**src/rtl/ripple_adder_reg_if.sv**
```systemverilog
// Operand/result bundle for ripple_adder_reg: the master drives the operands and the adder returns
// the registered sum and carry-out.
interface ripple_adder_reg_if #(
    parameter int unsigned N = 16
);
    logic [N-1:0] a;
    logic [N-1:0] b;
    logic         cin;
    logic [N-1:0] sum;
    logic         co;

    modport master (output a, output b, output cin, input sum, input co);
    modport slave  (input a, input b, input cin, output sum, output co);
endinterface

```
**src/rtl/ripple_adder_reg.sv**
```systemverilog
// N-bit ripple-carry adder built from a chain of full-adder cells.
// {co, sum} is captured in an output register; rst_n clears it asynchronously.
module full_adder_cell (
    input  logic i_a,
    input  logic i_b,
    input  logic i_c,
    output logic o_s,
    output logic o_c
);
    assign o_s = i_a ^ i_b ^ i_c;
    assign o_c = (i_a & i_b) | (i_a & i_c) | (i_b & i_c);
endmodule

module ripple_adder_reg #(
    parameter int unsigned N = 16
) (
    input  logic               clk,
    input  logic               rst_n,
    ripple_adder_reg_if.slave  bus
);
    logic [N:0]   w_c;
    logic [N-1:0] w_s;
    logic [N-1:0] r_sum;
    logic         r_co;

    assign w_c[0] = bus.cin;

    // Strict ripple: each cell takes its carry-in from the previous cell's carry-out.
    for (genvar i = 0; i < N; i++) begin : g_fa
        full_adder_cell u_fa (
            .i_a (bus.a[i]),
            .i_b (bus.b[i]),
            .i_c (w_c[i]),
            .o_s (w_s[i]),
            .o_c (w_c[i+1])
        );
    end

    always_ff @(posedge clk or negedge rst_n) begin
        if (!rst_n) begin
            r_sum <= '0;
            r_co  <= 1'b0;
        end else begin
            r_sum <= w_s;
            r_co  <= w_c[N];
        end
    end

    assign bus.sum = r_sum;
    assign bus.co  = r_co;
endmodule

```
**src/flat_wrapper.sv**
```systemverilog
// flat-port wrapper written by rule: the top's interface ports become plain ports
module ripple_adder_reg_flat 
#(
    parameter int unsigned N = 16
)
  (clk, rst_n, bus_a, bus_b, bus_cin, bus_sum, bus_co);
  ripple_adder_reg_if #(.N(N)) bus_i ();
  input  logic clk;
  input  logic rst_n;
  input wire logic [$bits(bus_i.a)-1:0] bus_a;
  input wire logic [$bits(bus_i.b)-1:0] bus_b;
  input wire logic [$bits(bus_i.cin)-1:0] bus_cin;
  output wire logic [$bits(bus_i.sum)-1:0] bus_sum;
  output wire logic [$bits(bus_i.co)-1:0] bus_co;
  assign bus_i.a = bus_a;
  assign bus_i.b = bus_b;
  assign bus_i.cin = bus_cin;
  assign bus_sum = bus_i.sum;
  assign bus_co = bus_i.co;
  ripple_adder_reg #(.N(N)) u_core (.clk(clk), .rst_n(rst_n), .bus(bus_i));
endmodule
```
**config.mk**
```make
export PLATFORM = ihp-sg13g2
export DESIGN_NAME = ripple_adder_reg_flat
export DESIGN_NICKNAME = d
export VERILOG_FILES = /design/src/rtl/ripple_adder_reg_if.sv /design/src/rtl/ripple_adder_reg.sv /design/src/flat_wrapper.sv
export SDC_FILE = /design/constraint.sdc
export NUM_CORES = 1
export LEC_CHECK = 0
export ABC_AREA = 0
export BUFFER_PORTS_ARGS = -buffer_cell sg13g2_buf_2
export CAP_MARGIN = 10
export CORE_MARGIN = 18
export CORE_UTILIZATION = 45
export DETAILED_ROUTE_END_ITERATION = 12
export PLACE_DENSITY = 0.81
export SLEW_MARGIN = 20
export SYNTH_ARGS = -nofsm -noshare
export SYNTH_HDL_FRONTEND = slang
export SYNTH_SLANG_ARGS = --single-unit
```
**constraint.sdc**
```tcl
create_clock -name clk -period 1.79 [get_ports clk]
set_input_delay 0.0895 -clock clk [delete_from_list [all_inputs] [get_ports clk]]
set_output_delay 0.0895 -clock clk [all_outputs]
set_load 0.02 [all_outputs]
```
==> After elaboration in Yosys (flattened, before gate mapping) <==
Cells that the tools add are included.
{ "totals": {"out_inout_bits": 17, "wordCells": 114, "inputBits": 35, "ff_bits": 17} }
{ "op_classes": {"bitwise": 112} }
{ "ops": {"columns": ["operator", "n"], "rows": [
  ["AND 1 bit", 48],
  ["bitwise OR 1 bit", 32],
  ["XOR 1 bit", 32]
]} }

==> Depth between registers and ports, before layout <==
Gate-level depths: netlist of run 1.
{ "depth": {"word_depth": 48, "mapped_depth": 12, "ltp_nobuf": 12} }

==> Modules after synthesis <==
Synthesis of run 1 repeated with hierarchy kept, for this count alone.
{ "hier_totals": {"hier_cells": 97, "area_unflattened_um2": 1674.7} }
{ "by_module_without_submodules": {"columns": ["mod", "cells_each", "instances", "seq_area_each_um2", "area_each_um2"], "rows": [
  ["full_adder_cell", 5, 16, 0.0, 52.6],
  ["ripple_adder_reg", 17, 1, 832.8, 832.8]
]} }

==> Worst setup path after synthesis of run 1 <==
No wires, ideal clock.
{ "synth_timing": {"kind": "input to register", "start": "input bus_b[0]", "end": "register u_core.r_sum[15] (netlist: u_core.bus.sum[15])", "arrival_time_ps": 1739, "t_required_ps": 1667, "cell_stages": 12, "setup_time_ps": 123, "n_path_buf": 0, "setup_slack_ps": -72, "path_cell_list": "a21oi_2 or3_1 a221oi_1 a21o_1 a221oi_1 or4_1 a221oi_1 nor4_2 a221oi_1 o21ai_1 a21o_1 xnor2_1"} }
{ "synth_between": {"elab_chain_cells": 46, "elab_cells_between_ends": 61, "cone_classes": "bitwise (61)"} }
{ "synth_rtl": {"columns": ["item", "line", "text"], "rows": [
  ["start, declared", "flat_wrapper.sv:11", "input wire logic [$bits(bus_i.b)-1:0] bus_b;"],
  ["AND 1 bit", "ripple_adder_reg.sv:11", "assign o_c = (i_a & i_b) | (i_a & i_c) | (i_b & i_c);"],
  ["bitwise OR 1 bit", "ripple_adder_reg.sv:11", null],
  ["bitwise OR 1 bit *", "ripple_adder_reg.sv:11", null],
  ["AND 1 bit", "ripple_adder_reg.sv:11", null],
  ["bitwise OR 1 bit", "ripple_adder_reg.sv:11", null],
  ["bitwise OR 1 bit *", "ripple_adder_reg.sv:11", null],
  ["AND 1 bit", "ripple_adder_reg.sv:11", null],
  ["bitwise OR 1 bit", "ripple_adder_reg.sv:11", null],
  ["[31 not listed]", null, null],
  ["AND 1 bit", "ripple_adder_reg.sv:11", null],
  ["bitwise OR 1 bit", "ripple_adder_reg.sv:11", null],
  ["bitwise OR 1 bit *", "ripple_adder_reg.sv:11", null],
  ["AND 1 bit", "ripple_adder_reg.sv:11", null],
  ["bitwise OR 1 bit", "ripple_adder_reg.sv:11", null],
  ["bitwise OR 1 bit *", "ripple_adder_reg.sv:11", null],
  ["XOR 1 bit *", "ripple_adder_reg.sv:10", "assign o_s = i_a ^ i_b ^ i_c;"],
  ["via u_core.g_fa[15].u_fa.o_s", "ripple_adder_reg.sv:7", "output logic o_s,"],
  ["end signal, assigned", "ripple_adder_reg.sv:44", "r_sum <= w_s;"],
  ["end, declared", "ripple_adder_reg.sv:23", "logic [N-1:0] r_sum;"]
]} }
Mark *: on every way through the listed nets, which the timed path passes. The rest lies on a longest branch.

==> Worst setup path in the final report of run 1 <==
{ "layout_timing": {"start": "input bus_a[2]", "end": "register u_core.r_sum[15] (netlist: u_core.bus.sum[15])"} }
{ "layout_between": {"elab_chain_cells": 40, "elab_cells_between_ends": 53, "cone_classes": "bitwise (53)"} }
{ "layout_rtl": {"columns": ["item", "line", "text"], "rows": [
  ["start, declared", "flat_wrapper.sv:10", "input wire logic [$bits(bus_i.a)-1:0] bus_a;"],
  ["AND 1 bit", "ripple_adder_reg.sv:11", null],
  ["bitwise OR 1 bit * (2 in series)", "ripple_adder_reg.sv:11", null],
  ["AND 1 bit", "ripple_adder_reg.sv:11", null],
  ["bitwise OR 1 bit", "ripple_adder_reg.sv:11", null],
  ["bitwise OR 1 bit *", "ripple_adder_reg.sv:11", null],
  ["AND 1 bit", "ripple_adder_reg.sv:11", null],
  ["bitwise OR 1 bit", "ripple_adder_reg.sv:11", null],
  ["bitwise OR 1 bit *", "ripple_adder_reg.sv:11", null],
  ["[24 not listed]", null, null],
  ["AND 1 bit", "ripple_adder_reg.sv:11", null],
  ["bitwise OR 1 bit", "ripple_adder_reg.sv:11", null],
  ["bitwise OR 1 bit *", "ripple_adder_reg.sv:11", null],
  ["AND 1 bit", "ripple_adder_reg.sv:11", null],
  ["bitwise OR 1 bit", "ripple_adder_reg.sv:11", null],
  ["bitwise OR 1 bit *", "ripple_adder_reg.sv:11", null],
  ["XOR 1 bit *", "ripple_adder_reg.sv:10", null],
  ["via u_core.g_fa[15].u_fa.o_s", "ripple_adder_reg.sv:7", null]
]} }
Marked as above.

==> flow_metrics.env, run 1 <==
export IMPL_ys_warnings_count=1
export IMPL_fin_crit_sh_pct=108
export IMPL_clk_pin_slew_worst_paths_ns=0.06
export IMPL_n_antenna_cell=0
export IMPL_worstSetupPathType="in -> reg"
export IMPL_stdcell_count=255
export IMPL_portBuffers=51
export IMPL_post_place_ws_ns=-0.145
export IMPL_routedWlPerCell_um=24.6
export IMPL_coreArea_mm2=0.00441
export IMPL_route_detailed_drc=0
export IMPL_power_switching_w=0.000289
export IMPL_setup_viol=3
export IMPL_cpPeakStageDelay_ns=0.23
export IMPL_powerDensity_mw_per_mm2=346
export IMPL_avgSynthCellArea_um2=15.6
export IMPL_grt_antenna_before_repair=0
export IMPL_place_inst=209
export IMPL_rows=17
export IMPL_fmax_mhz=515
export IMPL_p_clk_share_pct=13.3
export IMPL_cp_start_kind="input port"
export IMPL_gp_congestion=0.509
export IMPL_crit_slowest_cell="a221oi_1"
export IMPL_die_w_um=105
export IMPL_syn2layout_area_growth_pct=50.6
export IMPL_cellLeakagePower_nw=102
export IMPL_cp_data_required_time_ns=1.86
export IMPL_fin_nets=289
export IMPL_post_synth_top_count_cell="xnor2_1"
export IMPL_synth_seq_cells=17
export IMPL_maxSlewViolCount=0
export IMPL_drtPass1Iterations=4
export IMPL_cts_path_max_buffers=2
export IMPL_maxCapViolCount=0
export IMPL_peakVddDrop_uv=2190
export IMPL_min_period_ns=1.94
export IMPL_hold_class="in -> async"
export IMPL_dr_wl_metal3_mm=2.30
export IMPL_io_pins=52
export IMPL_tapcell_inserted=0
export IMPL_grt_pass1_wl_mm=7.19
export IMPL_startpoint="bus_a[2]"
export IMPL_crit_arrival_ns=2.01
export IMPL_grt_max_degree=9
export IMPL_place_hpwl_mm=3.96
export IMPL_grt_pass1_vias=1174
export IMPL_ys_types=23
export IMPL_metal2Wirelength_mm=3.43
export IMPL_clockRootBuffer="buf_2"
export IMPL_synth_cells=137
export IMPL_cts_num_sinks=17
export IMPL_wl_metal4_um=545
export IMPL_cts_buffers_inserted=5
export IMPL_rsz0062_at_grt="yes"
export IMPL_ys_seq_area_share_pct=39.0
export IMPL_grt_overflow_total=0
export IMPL_violations="setup timing"
export IMPL_dr_max_layer_used="Metal4"
export IMPL_htreeDepth=2
export IMPL_drv_fanout=0
export IMPL_crit_top_cell="a221oi_1"
export IMPL_netlist_area_leader_share_pct=39.0
export IMPL_synth_area_top_cells="dfrbpq_1, xnor2_1, xor2_1"
export IMPL_tns_ns=-0.342
export IMPL_switching_share_pct=26.0
export IMPL_cts_tree="done"
export IMPL_wirelength_mm=6.27
export IMPL_dieArea_mm2=0.0110
export IMPL_drt_initial_drc_count=184
export IMPL_tightest_slew_ns=0.288
export IMPL_hold_viol=0
export IMPL_synth_area_mm2=0.00214
export IMPL_track_usage_pct=5.84
export IMPL_crit_fanout=4
export IMPL_comb_power_share_pct=31.4
export IMPL_p_int_w=0.000823
export IMPL_netlist_top_cells_count="xnor2_1, dfrbpq_1, nor2_1"
export IMPL_seq_power_share_pct=55.3
export IMPL_slew_limit_headroom_pct=88.5
export IMPL_finalWorstSetupSlack_ns=-0.151
export IMPL_viasPerCell=5.85
export IMPL_final_layout_size_suffix_gt1_share_pct=29.0
export IMPL_crit_path_cell_trace="buf_2 -> a22oi_1 -> and2_2 -> a221oi_1 -> buf_2 -> a21oi_2 -> buf_1 -> a21oi_2 -> a221oi_1 -> buf_1 -> a221oi_1 -> nor4_2 -> a221oi_1 -> o21ai_1 -> a21o_1 -> xnor2_1"
export IMPL_ant_nets=0
export IMPL_status="finished with violations"
export IMPL_synth_flop_cell="dfrbpq_1"
export IMPL_synth_area_leader_cell="dfrbpq_1"
export IMPL_cp_end_kind="register"
export IMPL_die_h_um=105
export IMPL_syn_num_nets=172
export IMPL_initial_utilization_pct=48.4
export IMPL_num_vias=1491
-- cells by family (layout without fill, tap and decap cells) --
family / after synthesis / in the layout / synth area share, %
simple gates: 39 / 39 / 16.7
buf+inv: 12 / 130 / 3.06
flops: 17 / 17 / 39.0
xor+xnor: 32 / 32 / 21.8
compound gates: 37 / 37 / 19.5
-- layer usage --
| layer | up-vias | track usage [%] |
|---|---|---|
| Metal5 | - | 0 |
| Metal4 | 0 | 0 |
| Metal3 | 94 | 8.07 |
| Metal2 | 682 | 16.3 |
| Metal1 | 715 | - |
-- power groups by stage --
stage / combinational, W / sequential (W) / clock [W]
floorplan: 0.000111 / 0.000668 / 0
global placement: 0.000291 / 0.000620 / 0
detailed placement: 0.000302 / 0.000621 / 0
CTS: 0.000303 / 0.000614 / 0.000144
global route: 0.000379 / 0.000619 / 0.000167
finish: 0.000349 / 0.000615 / 0.000148
-- path summary, 6_finish.rpt --
kind / to / slack [ns] / depth (start not counted)
setup / recovery: u_core.bus.sum[15] / -0.15 / 16
hold / removal: u_core.bus.sum[15] / 0.09 / 1
max in group asynchronous: u_core.bus.sum[14] / 1.39 / 2
min in group clk: u_core.bus.co / 0.10 / 3
-- state kept, by name, summed over array words and instances (netlist names) --
name and cells:
u_core.bus.co 1, u_core.bus.sum 16
-- layout make-up --
cell class,instances,area (µm²)
multi-input combinational,108,1260
fill,191,1190
timing repair buffer,110,998
sequential,17,833
inverter,12,65.3
clock buffer,5,45.4
clock inverter,3,16.3
-- stage by stage --
| step | instance area [µm²] | hold slack, ns | power (W) | utilization [%] |
|---|---|---|---|---|
| final | 3220 | 0.0909 | 0.00111 | 72.9 |
| after global routing | 3220 | 0.0706 | 0.00117 | 72.9 |
| after CTS | 2820 | 0.0870 | 0.00106 | 63.9 |
| after detailed placement | 2760 | 0.280 | 0.000923 | 62.5 |
| after global placement | 2760 | 0.276 | 0.000911 | 62.5 |
| after floorplan | 2140 | 0.173 | 0.000779 | - |
-- timing repair --
action | in CTS | in global routing
hold buffers | 0 | 0
resized for setup | 0 | 11
setup buffers | 0 | 38
endpoints found under the setup margin | 0 | 3
-- cell usage in the layout, fill, tap and decap left out, types with 2 or more instances in the layout --
cell type  count
buf_1         56
buf_2         55
xnor2_1       24
dfrbpq_1      17
inv_1         15
nor2_1        11
o21ai_1       10
nand2_1        9
a21o_1         8
xor2_1         8
nor2_2         6
a21oi_1        6
a221oi_1       6
a21oi_2        4
and3_1         3
a22oi_1        2
and2_2         2
nor3_1         2
buf_16         2
buf_8          2
-- worst max-delay path: cells and delay by family --
kind | cells | cell delay [ns]
compound gates | 9 | 1.13
buf+inv | 4 | 0.42
xor+xnor | 1 | 0.10
simple gates | 2 | 0.27
No activity file was read; power rests on OpenSTA's default activity.
==> inputs of run 2 (changes only) <==
Settings changed: REMOVE_ABC_BUFFERS from default to 1.
==> run 2 against run 1 <==
Compared with the run above: power fell by 3.6%; utilization fell by 6.9 points; non-clock buffer count fell by 32; critical endpoint unchanged; highest routed layer is now Metal5; the flow now finishes without violations; sequential share of layout area rose by 2.7 points; largest cell class unchanged; via count fell by 20%; clock-buffer cell count did not move; largest power group unchanged; first-iteration DRC count fell by 67%.
==> flow_metrics.env, run 2 (synthesized netlist as in run 1, its figures left out) <==
export IMPL_status="finished clean"
export IMPL_drv_fanout=0
export IMPL_post_place_ws_ns=-0.213
export IMPL_fin_nets=257
export IMPL_coreArea_mm2=0.00441
export IMPL_die_w_um=105
export IMPL_cts_num_sinks=17
export IMPL_cp_data_required_time_ns=1.87
export IMPL_grt_overflow_total=0
export IMPL_fillers=212
export IMPL_die_h_um=105
export IMPL_powerDensity_mw_per_mm2=368
export IMPL_tightest_slew_ns=0.206
export IMPL_cp_start_kind="input port"
export IMPL_maxCapViolCount=0
export IMPL_min_period_ns=1.73
export IMPL_wirelength_mm=4.41
export IMPL_seq_area_um2=833
export IMPL_n_antenna_cell=0
export IMPL_drt_initial_drc_count=60
export IMPL_crit_arrival_ns=1.81
export IMPL_track_usage_pct=5.83
export IMPL_viasPerCell=5.32
export IMPL_drtPass1Iterations=4
export IMPL_rows=17
export IMPL_mostFrequentLayoutCells="buf_2, xnor2_1, buf_1"
export IMPL_seq_power_share_pct=57.2
export IMPL_hold_class="in -> reg"
export IMPL_fin_crit_sh_pct=96.7
export IMPL_cp_end_kind="register"
export IMPL_peakVddDrop_uv=878
export IMPL_final_common_cell="buf_2"
export IMPL_finalWorstSetupSlack_ns=0.0584
export IMPL_cts_tree="done"
export IMPL_routedWlPerCell_um=19.8
export IMPL_place_hpwl_mm=3.79
export IMPL_tapcell_inserted=0
export IMPL_startpoint="bus_cin"
export IMPL_gp_congestion=0.475
export IMPL_initial_utilization_pct=48.4
export IMPL_power_switching_w=0.000266
export IMPL_htreeDepth=2
export IMPL_crit_fanout=4
export IMPL_rsz0062_at_grt="yes"
export IMPL_stdcell_count=223
export IMPL_syn2layout_area_growth_pct=36.4
export IMPL_comb_power_share_pct=28.9
export IMPL_grt_max_degree=8
export IMPL_grt_pass1_vias=1209
export IMPL_fmax_mhz=577
export IMPL_grt_antenna_before_repair=0
export IMPL_final_layout_size_suffix_gt1_share_pct=30.9
export IMPL_io_pins=52
export IMPL_hold_viol=0
export IMPL_route_detailed_drc=0
export IMPL_clockRootBuffer="buf_2"
export IMPL_setup_viol=0
export IMPL_cts_path_max_buffers=2
export IMPL_dieArea_mm2=0.0110
export IMPL_crit_end="u_core.bus.sum[15]"
export IMPL_multi_input_area_mm2=0.00124
export IMPL_cts_buffers_inserted=5
export IMPL_switching_share_pct=24.8
export IMPL_postPlaceCellArea_mm2=0.00277
export IMPL_grt_pass1_wl_mm=7.08
export IMPL_ant_nets=0
export IMPL_worstSetupPathType="in -> reg"
export IMPL_maxSlewViolCount=0
export IMPL_largest_register_ffs=16
export IMPL_p_int_w=0.000806
export IMPL_num_vias=1186
export IMPL_cellLeakagePower_nw=115
export IMPL_portBuffers=51
export IMPL_clk_pin_slew_worst_paths_ns=0.06
export IMPL_p_clk_share_pct=13.9
export IMPL_place_inst=212
export IMPL_finalInstanceArea_mm2=0.00291
export IMPL_power_w=0.00107
export IMPL_slew_limit_headroom_pct=91.8
-- run 2: cell count changes in the layout (fill, tap and decap cells not counted) --
cell     delta
nor2_1      +3
nor2_2      -3
a21oi_2     -2
buf_2       +2
buf_16      -1
a21oi_1     +2
buf_1      -32
buf_8       -1
-- run 2: repair_timing --
action                     CTS  global route
resized for setup            0             4
setup buffers                1             2
pin swaps                    0            13
hold buffers                 0             0
setup endpoints to repair    1             3
-- run 2: worst min-delay path by stage --
stage,startpoint,endpoint,cells past startpoint
finish,bus_b[15],u_core.bus.co,3
CTS,bus_a[15],u_core.bus.co,3
detailed placement,rst_n,u_core.bus.sum[1],1
global route,rst_n,u_core.bus.sum[1],1
floorplan,bus_a[0],u_core.bus.sum[0],1
global placement,rst_n,u_core.bus.sum[1],1
-- run 2: worst max-delay path, cell delays in order --
cell      delay (ns)
buf_16          0.05
a21oi_2         0.05
or3_1           0.17
buf_1           0.07
a21o_1          0.12
a21o_2          0.16
and3_1          0.10
or4_1           0.24
a221oi_1        0.19
nor4_2          0.09
a221oi_1        0.16
nor3_1          0.09
a21o_1          0.13
xnor2_1         0.09
-- run 2: cell type report --
| cell class | count | area share, % |
|---|---|---|
| multi-input cells | 108 | 42.5 |
| flip-flops and latches | 17 | 28.6 |
| repair buffers | 78 | 24.5 |
| inverters | 12 | 2.24 |
| clock buffers | 5 | 1.56 |
| clock inverters | 3 | 0.561 |
-- run 2: stage by stage --
step / utilization (%) / hold WS (ns) / TNS, ns
after floorplan: - / 0.173 / -0.117
after global placement: 62.9 / 0.286 / -0.220
after detailed placement: 62.9 / 0.287 / -0.566
after CTS: 64.5 / 0.0809 / 0
after global routing: 66.0 / 0.0716 / -0.0541
final: 66.0 / 0.0887 / 0
-- run 2: power groups by stage --
stage          Clock (W)  Sequential, W  Combinational [W]
2_1_floorplan          0       0.000668           0.000112
3_3_place_gp           0       0.000620           0.000292
3_5_place_dp           0       0.000621           0.000301
4_1_cts         0.000152       0.000614           0.000303
5_1_grt         0.000174       0.000618           0.000338
6_report        0.000149       0.000614           0.000310
-- run 2: per-layer routing --
metal,up-vias,wire length [µm],track usage (%)
Metal1,652,-,-
Metal5,-,1,0
Metal2,505,2520,15.7
Metal3,27,1760,8.24
Metal4,2,120,0.399
==> inputs of run 3 (changes only) <==
Settings changed: CORE_MARGIN 18 to default, PLACE_DENSITY 0.81 to 0.85.
==> run 3 against run 2 <==
Compared with the run above: sequential cell count unchanged; sequential share of layout area decreased by 0.19 points; maximum frequency down 3.1%; setup slack lost 0.055 ns; critical path type unchanged; combinational power grew 1%; hold slack improved by 0.022 ns.
==> flow_metrics.env, run 3 (synthesized netlist as in run 1, its figures left out) <==
export IMPL_track_usage_pct=6.20
export IMPL_fillers=219
export IMPL_grt_antenna_before_repair=0
export IMPL_multi_input_area_mm2=0.00125
export IMPL_rsz0062_at_grt="yes"
export IMPL_portBuffers=51
export IMPL_power_w=0.00107
export IMPL_cellLeakagePower_nw=111
export IMPL_final_layout_size_suffix_gt1_share_pct=31.2
export IMPL_setup_viol=0
export IMPL_seq_area_um2=833
export IMPL_gp_congestion=0.477
export IMPL_grt_max_degree=9
export IMPL_post_place_ws_ns=-0.176
export IMPL_slew_limit_headroom_pct=91.2
export IMPL_finalWorstSetupSlack_ns=0.00345
export IMPL_place_inst=212
export IMPL_grt_overflow_total=0
export IMPL_drv_fanout=0
export IMPL_tightest_slew_ns=0.222
export IMPL_fin_nets=255
export IMPL_p_int_w=0.000808
export IMPL_place_hpwl_mm=4.03
export IMPL_fmax_mhz=560
export IMPL_route_detailed_drc=0
export IMPL_cp_data_required_time_ns=1.86
export IMPL_viasPerCell=5.43
export IMPL_worstSetupPathType="in -> reg"
export IMPL_crit_fanout=4
export IMPL_htreeDepth=2
export IMPL_cts_tree="done"
export IMPL_seq_power_share_pct=57.2
export IMPL_maxSlewViolCount=0
export IMPL_cp_start_kind="input port"
export IMPL_n_antenna_cell=0
export IMPL_comb_power_share_pct=29.3
export IMPL_dieArea_mm2=0.0108
export IMPL_cts_path_max_buffers=2
export IMPL_grt_pass1_wl_mm=7.32
export IMPL_initial_utilization_pct=48.8
export IMPL_wirelength_mm=4.91
export IMPL_power_switching_w=0.000265
export IMPL_clk_pin_slew_worst_paths_ns=0.06
export IMPL_drt_initial_drc_count=60
export IMPL_p_clk_share_pct=13.5
export IMPL_ant_nets=0
export IMPL_powerDensity_mw_per_mm2=366
export IMPL_syn2layout_area_growth_pct=37.3
export IMPL_cts_num_sinks=17
export IMPL_maxCapViolCount=0
export IMPL_drtPass1Iterations=4
export IMPL_crit_arrival_ns=1.85
export IMPL_final_common_cell="buf_2"
export IMPL_clockRootBuffer="buf_2"
export IMPL_crit_end="u_core.bus.sum[15]"
export IMPL_tapcell_inserted=0
export IMPL_die_h_um=104
export IMPL_hold_viol=0
export IMPL_rows=17
export IMPL_coreArea_mm2=0.00438
export IMPL_peakVddDrop_uv=1340
export IMPL_min_period_ns=1.79
export IMPL_mostFrequentLayoutCells="buf_2, xnor2_1, buf_1"
export IMPL_status="finished clean"
export IMPL_io_pins=52
export IMPL_cp_end_kind="register"
export IMPL_largest_register_ffs=16
export IMPL_switching_share_pct=24.7
export IMPL_startpoint="bus_b[0]"
export IMPL_die_w_um=104
export IMPL_hold_class="in -> async"
export IMPL_num_vias=1199
export IMPL_fin_crit_sh_pct=99.8
export IMPL_cts_hold_buffers_added=0
export IMPL_stdcell_count=221
export IMPL_routedWlPerCell_um=22.2
export IMPL_grt_pass1_vias=1137
export IMPL_cts_buffers_inserted=5
## run 3: cell count changes in the layout (fill, tap and decap cells not counted)
cell / delta
nor2_2: +1
a21oi_2: +1
buf_2: -4
nor2_1: -1
a21oi_1: -1
buf_8: +2
## run 3: timing repair
item	4_1_cts	5_1_grt
setup buffers	0	1
endpoints found under the setup margin	0	2
gates resized for setup	0	7
## run 3: critical path, stage by stage
cell and delay (ns):
buf_8 0.05, a21oi_2 0.06, or3_1 0.17, buf_1 0.09, a21o_1 0.14, a21o_2 0.16, and3_1 0.10, or4_1 0.23
a221oi_1 0.19, nor4_2 0.09, a221oi_1 0.16, nor3_1 0.09, a21o_1 0.14, xnor2_1 0.09
## run 3: how the worst min path moves through the flow
stage               from           endpoint  depth (start not counted)
2_1_floorplan   bus_a[0]  u_core.bus.sum[0]                          1
3_3_place_gp   bus_b[15]      u_core.bus.co                          3
3_5_place_dp   bus_a[15]      u_core.bus.co                          3
4_1_cts        bus_a[15]      u_core.bus.co                          3
5_1_grt            rst_n  u_core.bus.sum[1]                          1
6_report           rst_n  u_core.bus.sum[6]                          1
## run 3: layout make-up
type	instances	share of cell area [%]
timing repair buffer	76	24.8
multi-input combinational	108	42.5
inverter	12	2.23
sequential	17	28.4
clock inverter	3	0.557
clock buffer	5	1.55
## run 3: layer usage
metal	up-vias	routed length (µm)	GRT usage, %
Metal5	-	0	0
Metal4	0	190	0
Metal1	649	-	-
Metal2	521	2900	18.4
Metal3	29	1820	7.81
## run 3: metrics by stage
| step | hold WS (ns) | instance area (µm²) | utilization [%] | TNS (ns) |
|---|---|---|---|---|
| after detailed placement | 0.293 | 2770 | 63.3 | -0.421 |
| after CTS | 0.0909 | 2840 | 64.7 | 0 |
| after global routing | 0.0871 | 2930 | 66.9 | -0.157 |
| after global placement | 0.286 | 2770 | 63.3 | -0.215 |
| after floorplan | 0.173 | 2140 | - | -0.117 |
| final | 0.111 | 2930 | 66.9 | 0 |
## run 3: power groups by stage
stage	Sequential, W	Clock, W	Combinational, W
after global placement	0.000619	0	0.000292
final	0.000614	0.000145	0.000314
after global routing	0.000616	0.000171	0.000342
after floorplan	0.000668	0	0.000112
after CTS	0.000614	0.000151	0.000304
after detailed placement	0.000621	0	0.000303
